==> src/rtl/core_wb_arbiter.sv <==
// Writeback port arbiter: LSU (buffered/bypass) > round-robin{MDU, EXU}.
// Optional counters: define WB_PERF_CNT_EN for perf_wb_cnt/perf_conflict_cnt.
`ifndef CORE_XLEN
`define CORE_XLEN 32
`endif

module core_wb_arbiter #(
    parameter int XLEN          = `CORE_XLEN,
    parameter int LSU_BUF_DEPTH = 2
) (
    input  logic            clk,
    input  logic            rst_n,
    input  logic            wb_hold,
    input  logic            lsu_resp_valid,
    input  logic [4:0]      lsu_resp_rd,
    input  logic [XLEN-1:0] lsu_resp_data,
    output logic            lsu_buf_full,
    input  logic            mdu_valid,
    output logic            mdu_ready,
    input  logic [4:0]      mdu_rd,
    input  logic [XLEN-1:0] mdu_data,
    input  logic            exu_valid,
    output logic            exu_ready,
    input  logic [4:0]      exu_rd,
    input  logic [XLEN-1:0] exu_data,
    output logic            wb_en,
    output logic [4:0]      wb_rd,
    output logic [XLEN-1:0] wb_data,
    output logic            wb_commit,
`ifdef WB_PERF_CNT_EN
    output logic [63:0]     perf_wb_cnt,
    output logic [63:0]     perf_conflict_cnt,
`endif
    output logic            wb_ovf_err
);

    localparam int PW = $clog2(LSU_BUF_DEPTH);
    localparam int CW = PW + 1;

    logic [4:0]      buf_rd   [LSU_BUF_DEPTH];
    logic [XLEN-1:0] buf_data [LSU_BUF_DEPTH];
    logic [PW-1:0]   wr_ptr, rd_ptr;
    logic [CW-1:0]   count;
    logic            rr;

    logic            buf_empty, lsu_pend, lsu_grant;
    logic            enq_req, enq, deq, ovf, arb_ok, any_grant;
    logic [4:0]      sel_rd;
    logic [XLEN-1:0] sel_data;

    assign buf_empty    = (count == '0);
    assign lsu_buf_full = (count == CW'(LSU_BUF_DEPTH));
    assign lsu_pend     = !buf_empty || lsu_resp_valid;
    assign lsu_grant    = !wb_hold && lsu_pend;
    assign deq          = lsu_grant && !buf_empty;

    // A response is buffered unless it goes straight out via the bypass.
    assign enq_req = lsu_resp_valid && !(lsu_grant && buf_empty);
    assign enq     = enq_req && (!lsu_buf_full || deq);
    assign ovf     = enq_req && lsu_buf_full && !deq;

    assign arb_ok    = !wb_hold && !lsu_pend;
    assign mdu_ready = arb_ok && mdu_valid && (!exu_valid || !rr);
    assign exu_ready = arb_ok && exu_valid && (!mdu_valid || rr);
    assign any_grant = lsu_grant || mdu_ready || exu_ready;

    always_comb begin
        sel_rd   = '0;
        sel_data = '0;
        if (lsu_grant && buf_empty) begin
            sel_rd   = lsu_resp_rd;
            sel_data = lsu_resp_data;
        end else if (lsu_grant) begin
            sel_rd   = buf_rd[rd_ptr];
            sel_data = buf_data[rd_ptr];
        end else if (mdu_ready) begin
            sel_rd   = mdu_rd;
            sel_data = mdu_data;
        end else if (exu_ready) begin
            sel_rd   = exu_rd;
            sel_data = exu_data;
        end
    end

    always_ff @(posedge clk) begin
        if (enq) begin
            buf_rd[wr_ptr]   <= lsu_resp_rd;
            buf_data[wr_ptr] <= lsu_resp_data;
        end
    end

    always_ff @(posedge clk or negedge rst_n) begin
        if (!rst_n) begin
            wr_ptr     <= '0;
            rd_ptr     <= '0;
            count      <= '0;
            rr         <= 1'b0;
            wb_ovf_err <= 1'b0;
        end else begin
            if (enq) wr_ptr <= wr_ptr + 1'b1;
            if (deq) rd_ptr <= rd_ptr + 1'b1;
            count <= count + CW'(enq) - CW'(deq);
            if (ovf) wb_ovf_err <= 1'b1;
            if (mdu_ready && exu_valid) rr <= 1'b1;
            else if (exu_ready && mdu_valid) rr <= 1'b0;
        end
    end

    always_ff @(posedge clk or negedge rst_n) begin
        if (!rst_n) begin
            wb_en     <= 1'b0;
            wb_commit <= 1'b0;
            wb_rd     <= '0;
            wb_data   <= '0;
        end else begin
            wb_commit <= any_grant;
            wb_en     <= any_grant && (sel_rd != 5'd0);
            if (any_grant) begin
                wb_rd   <= sel_rd;
                wb_data <= sel_data;
            end
        end
    end

`ifdef WB_PERF_CNT_EN
    logic [1:0] nsrc;
    assign nsrc = 2'(lsu_pend) + 2'(mdu_valid) + 2'(exu_valid);

    always_ff @(posedge clk or negedge rst_n) begin
        if (!rst_n) begin
            perf_wb_cnt       <= '0;
            perf_conflict_cnt <= '0;
        end else begin
            if (wb_commit) perf_wb_cnt <= perf_wb_cnt + 64'd1;
            if (!wb_hold && nsrc >= 2'd2)
                perf_conflict_cnt <= perf_conflict_cnt + 64'd1;
        end
    end
`endif

endmodule

==> config.mk <==
export PLATFORM = ihp-sg13g2
export DESIGN_NAME = core_wb_arbiter
export DESIGN_NICKNAME = d
export VERILOG_FILES = /design/src/rtl/core_wb_arbiter.sv
export SDC_FILE = /design/constraint.sdc
export NUM_CORES = 1
export LEC_CHECK = 0
export BUFFER_PORTS_ARGS = -buffer_cell sg13g2_buf_1
export CELL_PAD_IN_SITES_DETAIL_PLACEMENT = 1
export CELL_PAD_IN_SITES_GLOBAL_PLACEMENT = 1
export CORE_AREA = 22 22 205 208
export DETAILED_ROUTE_END_ITERATION = 12
export DIE_AREA = 0 0 227 230
export PLACE_DENSITY = 0.62
export SYNTH_ARGS = -nofsm -noshare
export SYNTH_HDL_FRONTEND = slang
export SYNTH_SLANG_ARGS = --single-unit
==> constraint.sdc <==
create_clock -name clk -period 1.3 [get_ports clk]
set_clock_uncertainty 0.05 [all_clocks]
set_input_delay 0.13 -clock clk [delete_from_list [all_inputs] [get_ports clk]]
set_output_delay 0.13 -clock clk [all_outputs]
set_load 0.02 [all_outputs]
==> results_dict.tcl, run 1 <==
set metrics [dict create \
    status "finished, violations left" \
    failed_checks "max-fanout violations, negative setup slack" \
    hold_viol 0 \
    htreeDepth 5 \
    worst_path_most_repeated_cell "buf_8" \
    path_clk_slew_ps 30 \
    drv_fanout 1 \
    fin_crit_ps 1360 \
    antenna_found_initial 0 \
    cts.sinks 119 \
    clkLatencyLatePin_ps 370 \
    antennaDiodeCount 0 \
    via_per_inst 5.56 \
    grt_usage_pct 7.50 \
    ios 160 \
    die_w_um 227 \
    grt_pass1_vias 5860 \
    maxCapViolations 0 \
    final.setup.worst_slack_ps -63.4 \
    ir_worst_vdd_v 0.0136 \
    final_cells 952 \
    dr.pass1.iters 4 \
    crit_buf_inv 3 \
    grt_pass1_wl_um 43500 \
    gp_congestion 0.564 \
    area_growth_pct 49.6 \
    max_freq_ghz 0.733 \
    root_buffer "buf_8" \
    num-nets-final 1062 \
    drive_gt1_share_pct 14.7 \
    grt-ovfl-total 0 \
    std_cell_rows 49 \
    slew-limit-headroom_pct 89.7 \
    ys_types 30 \
    dp_hpwl_um 22000 \
    p_leak_nw 1170 \
    dp.cells 803 \
    fin_crit_sh_pct 105 \
    cp_slowest_cell "and3_2" \
    tap_cells 0 \
    worstSetupStartpointType "flop" \
    critical-path-top-delay-family "simple AND/OR/NAND/NOR gates" \
    crit_type "reg2out" \
    core_um2 33900 \
    crit_chain "nor4_2 -> and3_2 -> buf_8 -> buf_8 -> buf_8" \
    io_buffers 159 \
    synth_seq_cells 119 \
    routed_wl_um 29600 \
    syn_area_per_cell_um2 21.1 \
    setup_violations 7 \
    endpoint_kind "output pin" \
    cp.arrival_ps 1180 \
    syn_inst 517 \
    drt_iter0_markers 184 \
    grt_start_max_net_pins 17 \
    cpPeakStageDelay_ps 210 \
    post_drt_wl_per_cell_um 31.1 \
    die_h_um 230 \
    yosysSeqAreaShare_pct 53.5 \
    maxSlewViolCount 0 \
    numCtsBuffers 49 \
    drc_errors 0 \
    rsz0062_at_grt "true" \
    power_density_nw_per_um2 1140 \
    hp-class "in2reg" \
    crit_fanout 3 \
    ant_nets 0 \
    die_area_um2 52200 \
    synth_warnings 1 \
    start_util_pct 32.2 \
    synth_ff_type "dfrbpq_1" \
    tightest_slew_ps 259 \
    synth_area_um2 10900 \
    route.vias.total 5290 \
    required_ps 1120 \
    cts_tree "built" \
    cts.path.max_buffers 3 \
    final_core_util_pct 48.1 \
]
## path summary, 6_finish.rpt
kind	startpoint	endpoint	slack, ps	cells past startpoint
max	count[1]$_DFF_PN0_	exu_ready	-60	5
min	exu_data[9]	wb_data[9]$_DFFE_PN0P_	20	4
max reg2reg	count[1]$_DFF_PN0_	wb_data[0]$_DFFE_PN0P_	-20	8
min reg2reg	wb_ovf_err$_DFFE_PN0P_	wb_ovf_err$_DFFE_PN0P_	230	1
max in group asynchronous	rst_n	wb_ovf_err$_DFFE_PN0P_	810	3
min in group asynchronous	rst_n	wb_data[26]$_DFFE_PN0P_	70	1
## metal layers
layer	vias up	track usage (%)	routed length, um
Metal3	67	11.6	12800
Metal4	2	0.163	466
Metal1	2750	-	-
Metal2	2471	19.1	16300
Metal5	-	0	0
## layout make-up
type | count | area (um2)
tie | 74 | 537
multi-input combinational | 308 | 4110
inverter | 47 | 258
sequential | 119 | 5830
clock inverter | 9 | 49.0
clock buffer | 49 | 1500
fill | 2178 | 17600
timing repair buffer | 346 | 4020
## cells in the mapped netlist, drive strengths merged (5+ instances only)
library cell,n,area [um2]
mux2,109,1980
dfrbpq,119,5830
o21ai,15,136
a22oi,70,759
and2,6,54.4
inv,47,258
nor2,8,61.7
nand3,5,45.4
buf,42,722
a21oi,41,372
a21o,33,419
## sequential cells by signal, indices dropped and copies added (netlist names)
register and cells:
wb_commit 1, rd_ptr 1, wb_ovf_err 1, count 2, buf_rd 10, buf_data 64
wr_ptr 1, wb_data 32, wb_rd 5, wb_en 1, rr 1
## cells in the final DEF (no fill, tap or decap), types with 5 or more instances in the layout
cell             n
a21oi_1         39
inv_1           55
buf_8           67
dfrbpq_1       117
nor2_1           5
mux2_1         109
buf_1          192
tiehi           74
and2_1           6
a22oi_1         70
o21ai_1         15
buf_16          19
a21o_1          33
buf_2           28
dlygate4sd3_1   77
buf_4           12
nand3_1          5
## timing repair
item / in CTS / in global routing
setup buffers: 9 / 5
setup endpoints to repair: 34 / 105
resized for setup: 29 / 29
hold endpoints to repair: 104 / 2
hold buffers: 75 / 2
pin swaps: 6 / 13
## power breakdown
| part | switching, W | internal (W) |
|---|---|---|
| Sequential | 0.000629 | 0.00752 |
| Combinational | 0.00237 | 0.00299 |
| Clock | 0.00147 | 0.00366 |
## tightest hold or removal path: stages
cell and delay, ps:
buf_1 50, a22oi_1 80, a22oi_1 60, a21o_1 80
## cell families after synthesis
| kind of cell | Yosys count | synth area share (%) |
|---|---|---|
| AOI/OAI and AO/OA | 159 | 15.5 |
| DFF | 119 | 53.5 |
| muxes | 109 | 18.1 |
| and+or+nand+nor | 36 | 3.28 |
| buffers and inverters | 89 | 8.99 |
| other | 1 | 0.0666 |
| xor gates and xnor gates | 4 | 0.533 |
## stage by stage
stage / hold WS, ps / setup slack (ps) / setup TNS [ps] / cell area (um2) / power (W)
global placement: 220 / 5.84 / 0 / 13000 / 0.0130
floorplan: 177 / 155 / 0 / 11400 / 0.0116
global route: 0.154 / -120 / -1950 / 16300 / 0.0195
CTS: 0.384 / -74.9 / -1130 / 16100 / 0.0186
finish: 15.2 / -63.4 / -158 / 16300 / 0.0186
detailed placement: 226 / -30.5 / -237 / 13000 / 0.0132
Note: power is estimated with default switching activity, not from simulation.
==> run 2: changes to the inputs <==
SETUP_SLACK_MARGIN = 0.4   (was unset)
==> run 2 against run 1 <==
Compared with the run above: the run still ends with max-fanout violations, negative setup slack unresolved; clock-buffer cell count did not move; worst hold slack improved by 5.1 ps; combinational power rose by 27%; total power rose by 8.9%; routed wire length rose by 5.6%.
==> results_dict.tcl, run 2 (synthesized netlist as in run 1, its figures left out) <==
set metrics [dict create \
    cp_slowest_cell "and3_2" \
    path_clk_slew_ps 20 \
    critical-path-top-delay-family "simple AND/OR/NAND/NOR gates" \
    cts_tree "built" \
    grt-ovfl-total 0 \
    ir_worst_vdd_v 0.0131 \
    antenna_found_initial 0 \
    cts.path.max_buffers 3 \
    ff2ff_setup_slack_ps -90 \
    failed_checks "max-fanout violations, negative setup slack" \
    std_cell_rows 49 \
    root_buffer "buf_8" \
    largest-register "buf_data" \
    die_w_um 227 \
    start_util_pct 32.2 \
    route.vias.total 5475 \
    final.setup.worst_slack_ps -90.4 \
    numCtsBuffers 49 \
    p_sw_share_pct 24.0 \
    hold_path_end "wb_data[5]$_DFFE_PN0P_" \
    routed_wl_um 31300 \
    core_um2 33900 \
    num-nets-final 1065 \
    grt_pass1_vias 6058 \
    power_switching_w 0.00486 \
    ant_nets 0 \
    gp_congestion 0.539 \
    power_frac_clock_pct 25.5 \
    grt_pass1_wl_um 45800 \
    htreeDepth 5 \
    setup_violations 39 \
    largest_register_ffs 64 \
    worst_path_most_repeated_cell "buf_8" \
    worstSetupStartpointType "flop" \
    dp_worst_setup_slack_ps -74.7 \
    cp.arrival_ps 1210 \
    maxSlewViolCount 0 \
    cpPeakStageDelay_ps 220 \
    hold_viol 0 \
    min_path_cells 4 \
    fin_crit_sh_pct 107 \
    r2r-end "wb_data[19]$_DFFE_PN0P_" \
    dr.pass1.iters 4 \
    endpoint_kind "output pin" \
    dp.cells 789 \
    grt_start_max_net_pins 17 \
    die_area_um2 52200 \
    hp-start "exu_data[5]" \
    grt_usage_pct 7.89 \
    intPower_w 0.0154 \
    fin_crit_ps 1390 \
    r2r-start "count[0]$_DFF_PN0_" \
    ios 160 \
    via_per_inst 5.73 \
    drt_iter0_markers 248 \
    io_buffers 159 \
    p_leak_nw 1130 \
    crit_buf_inv 3 \
    required_ps 1120 \
    p_total_w 0.0203 \
    final_common_cell "buf_1" \
    maxCapViolations 0 \
    final_cells 955 \
    r2r_cells 9 \
    reg_top3 "buf_data (64), wb_data (32), buf_rd (10)" \
    drc_errors 0 \
    drive_gt1_share_pct 21.9 \
    dp_hpwl_um 21900 \
    tightest_slew_ps 273 \
    area_growth_pct 60.6 \
    status "finished, violations left" \
    antennaDiodeCount 0 \
    cts.sinks 119 \
    post_drt_wl_per_cell_um 32.8 \
    p_seq_share_pct 41.0 \
    clkLatencyLatePin_ps 370 \
    max_freq_ghz 0.719 \
    drv_fanout 1 \
    hp-class "in2reg" \
    crit_chain "nor4_2 -> and3_2 -> buf_8 -> buf_8 -> buf_8" \
    slew-limit-headroom_pct 89.1 \
    crit_type "reg2out" \
    tap_cells 0 \
    power_density_nw_per_um2 1160 \
    p_comb_share_pct 33.5 \
    most-common-layout-cells "buf_1, mux2_1, dfrbpq_1" \
    nFillCells 2090 \
    rsz0062_at_grt "true" \
    die_h_um 230 \
    crit_fanout 3 \
]
-- run 2: repair_timing --
| action | in CTS | in global routing |
|---|---|---|
| setup endpoints to repair | 128 | 155 |
| hold buffers | 73 | 0 |
| endpoints found under the hold margin | 101 | 0 |
| setup buffers | 30 | 5 |
| gates resized for setup | 100 | 82 |
| pin swaps | 31 | 15 |
-- run 2: worst max path at each step --
stage,from,endpoint,slack (ps),cells after the start
6_report,count[0]$_DFF_PN0_,exu_ready,-90,5
2_1_floorplan,count[1]$_DFF_PN0_,wb_data[0]$_DFFE_PN0P_,180,7
3_3_place_gp,mdu_valid,wb_data[18]$_DFFE_PN0P_,-30,8
4_1_cts,count[0]$_DFF_PN0_,mdu_ready,-60,5
3_5_place_dp,mdu_valid,wb_data[19]$_DFFE_PN0P_,-70,8
5_1_grt,count[0]$_DFF_PN0_,exu_ready,-150,5
-- run 2: layer usage --
layer | global-route usage [%] | wire length (um) | up-vias
Metal1 | - | - | 2754
Metal2 | 21.2 | 18300 | 2599
Metal3 | 11.4 | 12300 | 122
Metal4 | 0.258 | 764 | 0
Metal5 | 0 | 0 | -
-- run 2: through the flow --
step / util (%) / hold WS [ps] / area [um2] / setup TNS [ps]
6_report: 51.7 / 20.3 / 17500 / -2190
3_3_place_gp: 38.3 / 222 / 13000 / -399
3_5_place_dp: 38.3 / 227 / 13000 / -1160
2_1_floorplan: - / 177 / 11700 / 0
4_1_cts: 49.9 / 1.77 / 16900 / -235
5_1_grt: 51.7 / 6.21 / 17500 / -3750
-- run 2: area by class of cell --
cell class / count / area [um2] / area share [%]
Sequential cell: 119 / 5870 / 33.5
Timing Repair Buffer: 349 / 5140 / 29.4
Multi-Input combinational cell: 308 / 4140 / 23.6
Clock buffer: 49 / 1500 / 8.60
Tie cell: 74 / 537 / 3.07
Inverter: 47 / 269 / 1.53
Clock inverter: 9 / 49.0 / 0.280
-- run 2: power groups by stage --
stage | clock network, W | logic, W | registers, W
after floorplan | 0 | 0.00348 | 0.00831
after global placement | 0 | 0.00491 | 0.00813
after detailed placement | 0 | 0.00502 | 0.00821
after CTS | 0.00523 | 0.00612 | 0.00819
after global routing | 0.00543 | 0.00728 | 0.00845
final | 0.00517 | 0.00681 | 0.00832
-- run 2: worst register-to-register path, stage by stage, from the launching register on --
cell and delay (ps):
dfrbpq_2 190, nor4_2 210, and3_2 220, buf_8 90
buf_8 80, nor3_2 40, buf_2 100, buf_8 90
buf_16 80, a21o_1 120
==> run 3: changes to the inputs <==
CORE_AREA = 22 22 280 155   (was 22 22 205 208)
CTS_BUF_LIST = sg13g2_buf_4   (was unset)
DIE_AREA = 0 0 302 177   (was 0 0 227 230)
==> run 3 against run 2 <==
Compared with the run above: the run still ends with max-fanout violations, negative setup slack unresolved; total power decreased by 8.9%; register-to-register slack got worse by 110 ps; utilization increased by 0.14 points; non-clock buffer count increased by 54; worst hold slack gained 5.7 ps; largest power group unchanged; setup slack got worse by 110 ps; cell count up 5.7%; global-route usage shrank 0.075 points; clock-buffer cell count is the same; sequential cell count is the same.
==> results_dict.tcl, run 3 (synthesized netlist as in run 1, its figures left out) <==
set metrics [dict create \
    status "finished, violations left" \
    failed_checks "max-fanout violations, negative setup slack" \
    drive_gt1_share_pct 25.8 \
    gp_congestion 0.513 \
    required_ps 1510 \
    io_buffers 159 \
    root_buffer "buf_4" \
    die_area_um2 53500 \
    num-nets-final 1119 \
    path_clk_slew_ps 40 \
    largest_register_ffs 64 \
    power_density_nw_per_um2 1050 \
    multi_input_area_um2 4180 \
    std_cell_rows 35 \
    tap_cells 0 \
    hold_viol 0 \
    final_core_util_pct 51.8 \
    drc_errors 0 \
    tightest_slew_ps 259 \
    grt_pass1_vias 6112 \
    antennaDiodeCount 0 \
    crit_type "reg2reg" \
    start_util_pct 32.0 \
    grt_usage_pct 7.81 \
    final_common_cell "buf_1" \
    maxCapViolations 0 \
    fin_crit_ps 1500 \
    maxSlewViolCount 0 \
    routed_wl_um 33300 \
    via_per_inst 5.47 \
    largest-register "buf_data" \
    cts.path.max_buffers 3 \
    htreeDepth 5 \
    numCtsBuffers 49 \
    dr.pass1.iters 4 \
    grt_pass1_wl_um 47200 \
    drv_fanout 1 \
    endpoint_kind "flop" \
    hp-class "in2reg" \
    max_freq_ghz 0.668 \
    core_um2 34100 \
    p_total_w 0.0185 \
    dp_hpwl_um 22900 \
    crit_fanout 3 \
    drt_iter0_markers 224 \
    cts.sinks 119 \
    area_growth_pct 62.1 \
    worstSetupStartpointType "flop" \
    p_leak_nw 1120 \
    grt_start_max_net_pins 17 \
    die_h_um 177 \
    route.vias.total 5522 \
    most-common-layout-cells "buf_1, mux2_1, buf_8" \
    ant_nets 0 \
    fin_crit_sh_pct 115 \
    cts_tree "built" \
    ir_worst_vdd_v 0.0125 \
    nFillCells 2153 \
    register_area_um2 5900 \
    final.setup.worst_slack_ps -196 \
    reg_top3 "buf_data (64), wb_data (32), buf_rd (10)" \
    die_w_um 302 \
    cp.arrival_ps 1700 \
    post_drt_wl_per_cell_um 33.0 \
    ios 160 \
    clkLatencyLatePin_ps 380 \
    grt-ovfl-total 0 \
    whs_ps 25.9 \
    rsz0062_at_grt "true" \
    slew-limit-headroom_pct 89.7 \
    setup_violations 98 \
    antenna_found_initial 0 \
]
run 3: cell count changes in the layout (fill, tap and decap cells not counted), moves of 6 or more:
cell	delta
dfrbpq_2	+19
buf_1	+15
a21oi_2	+8
dlygate4sd3_1	+16
dfrbpq_1	-19
buf_4	+50
buf_16	-21
buf_2	-6
a21oi_1	-8
run 3: cell type report:
type	count	area share, %
Timing Repair Buffer	403	34.1
Sequential cell	119	33.4
Multi-Input combinational cell	308	23.7
Clock buffer	49	4.03
Tie cell	74	3.04
Inverter	47	1.52
Clock inverter	9	0.277
run 3: what timing repair did:
item / 4_1_cts / 5_1_grt
hold endpoints to repair: 107 / 5
setup buffers: 45 / 26
pin swaps: 54 / 23
resized for setup: 120 / 125
hold buffers: 84 / 5
endpoints found under the setup margin: 150 / 160
run 3: metrics by stage:
step	std cells	area [um2]	setup WS, ps	TNS (ps)
floorplan	590	11700	177	0
global placement	789	13000	0.0248	0
detailed placement	791	13000	-86.7	-1260
CTS	978	16300	-73.2	-2300
global route	1009	17700	-273	-11720
finish	1009	17700	-196	-4340
run 3: routing by layer:
layer	global-route usage [%]	wire (um)	part of all wire [%]
Metal2	19.4	18800	57
Metal3	12.5	13800	42
Metal4	0.106	585	1.8
Metal5	0	0	0
run 3: path summary, 6_finish.rpt:
| path | startpoint | endpoint | slack [ps] | depth (start not counted) |
|---|---|---|---|---|
| hold reg to reg | wb_ovf_err$_DFFE_PN0P_ | wb_ovf_err$_DFFE_PN0P_ | 260 | 1 |
| hold / removal | exu_data[5] | wb_data[5]$_DFFE_PN0P_ | 30 | 4 |
| max in group asynchronous | rst_n | wb_data[24]$_DFFE_PN0P_ | 810 | 2 |
| setup / recovery | count[0]$_DFF_PN0_ | wb_en$_DFF_PN0_ | -200 | 13 |
| setup reg to reg | count[0]$_DFF_PN0_ | wb_en$_DFF_PN0_ | -200 | 13 |
| min in group asynchronous | rst_n | wb_data[27]$_DFFE_PN0P_ | 100 | 1 |
run 3: worst max-delay path: stages, from the launching register on:
cell	delay [ps]
dfrbpq_2	190
nor4_2	160
buf_1	110
buf_1	60
buf_1	70
buf_1	70
buf_1	70
buf_1	60
buf_1	60
buf_2	80
nand4_1	150
o21ai_1	100
a22oi_1	80
nand4_1	50
run 3: where the power goes:
part | total, W | switching [W] | internal, W
sequential | 0.00841 | 0.000796 | 0.00761
clock | 0.00253 | 0.00114 | 0.00139
combinational | 0.00755 | 0.00274 | 0.00481
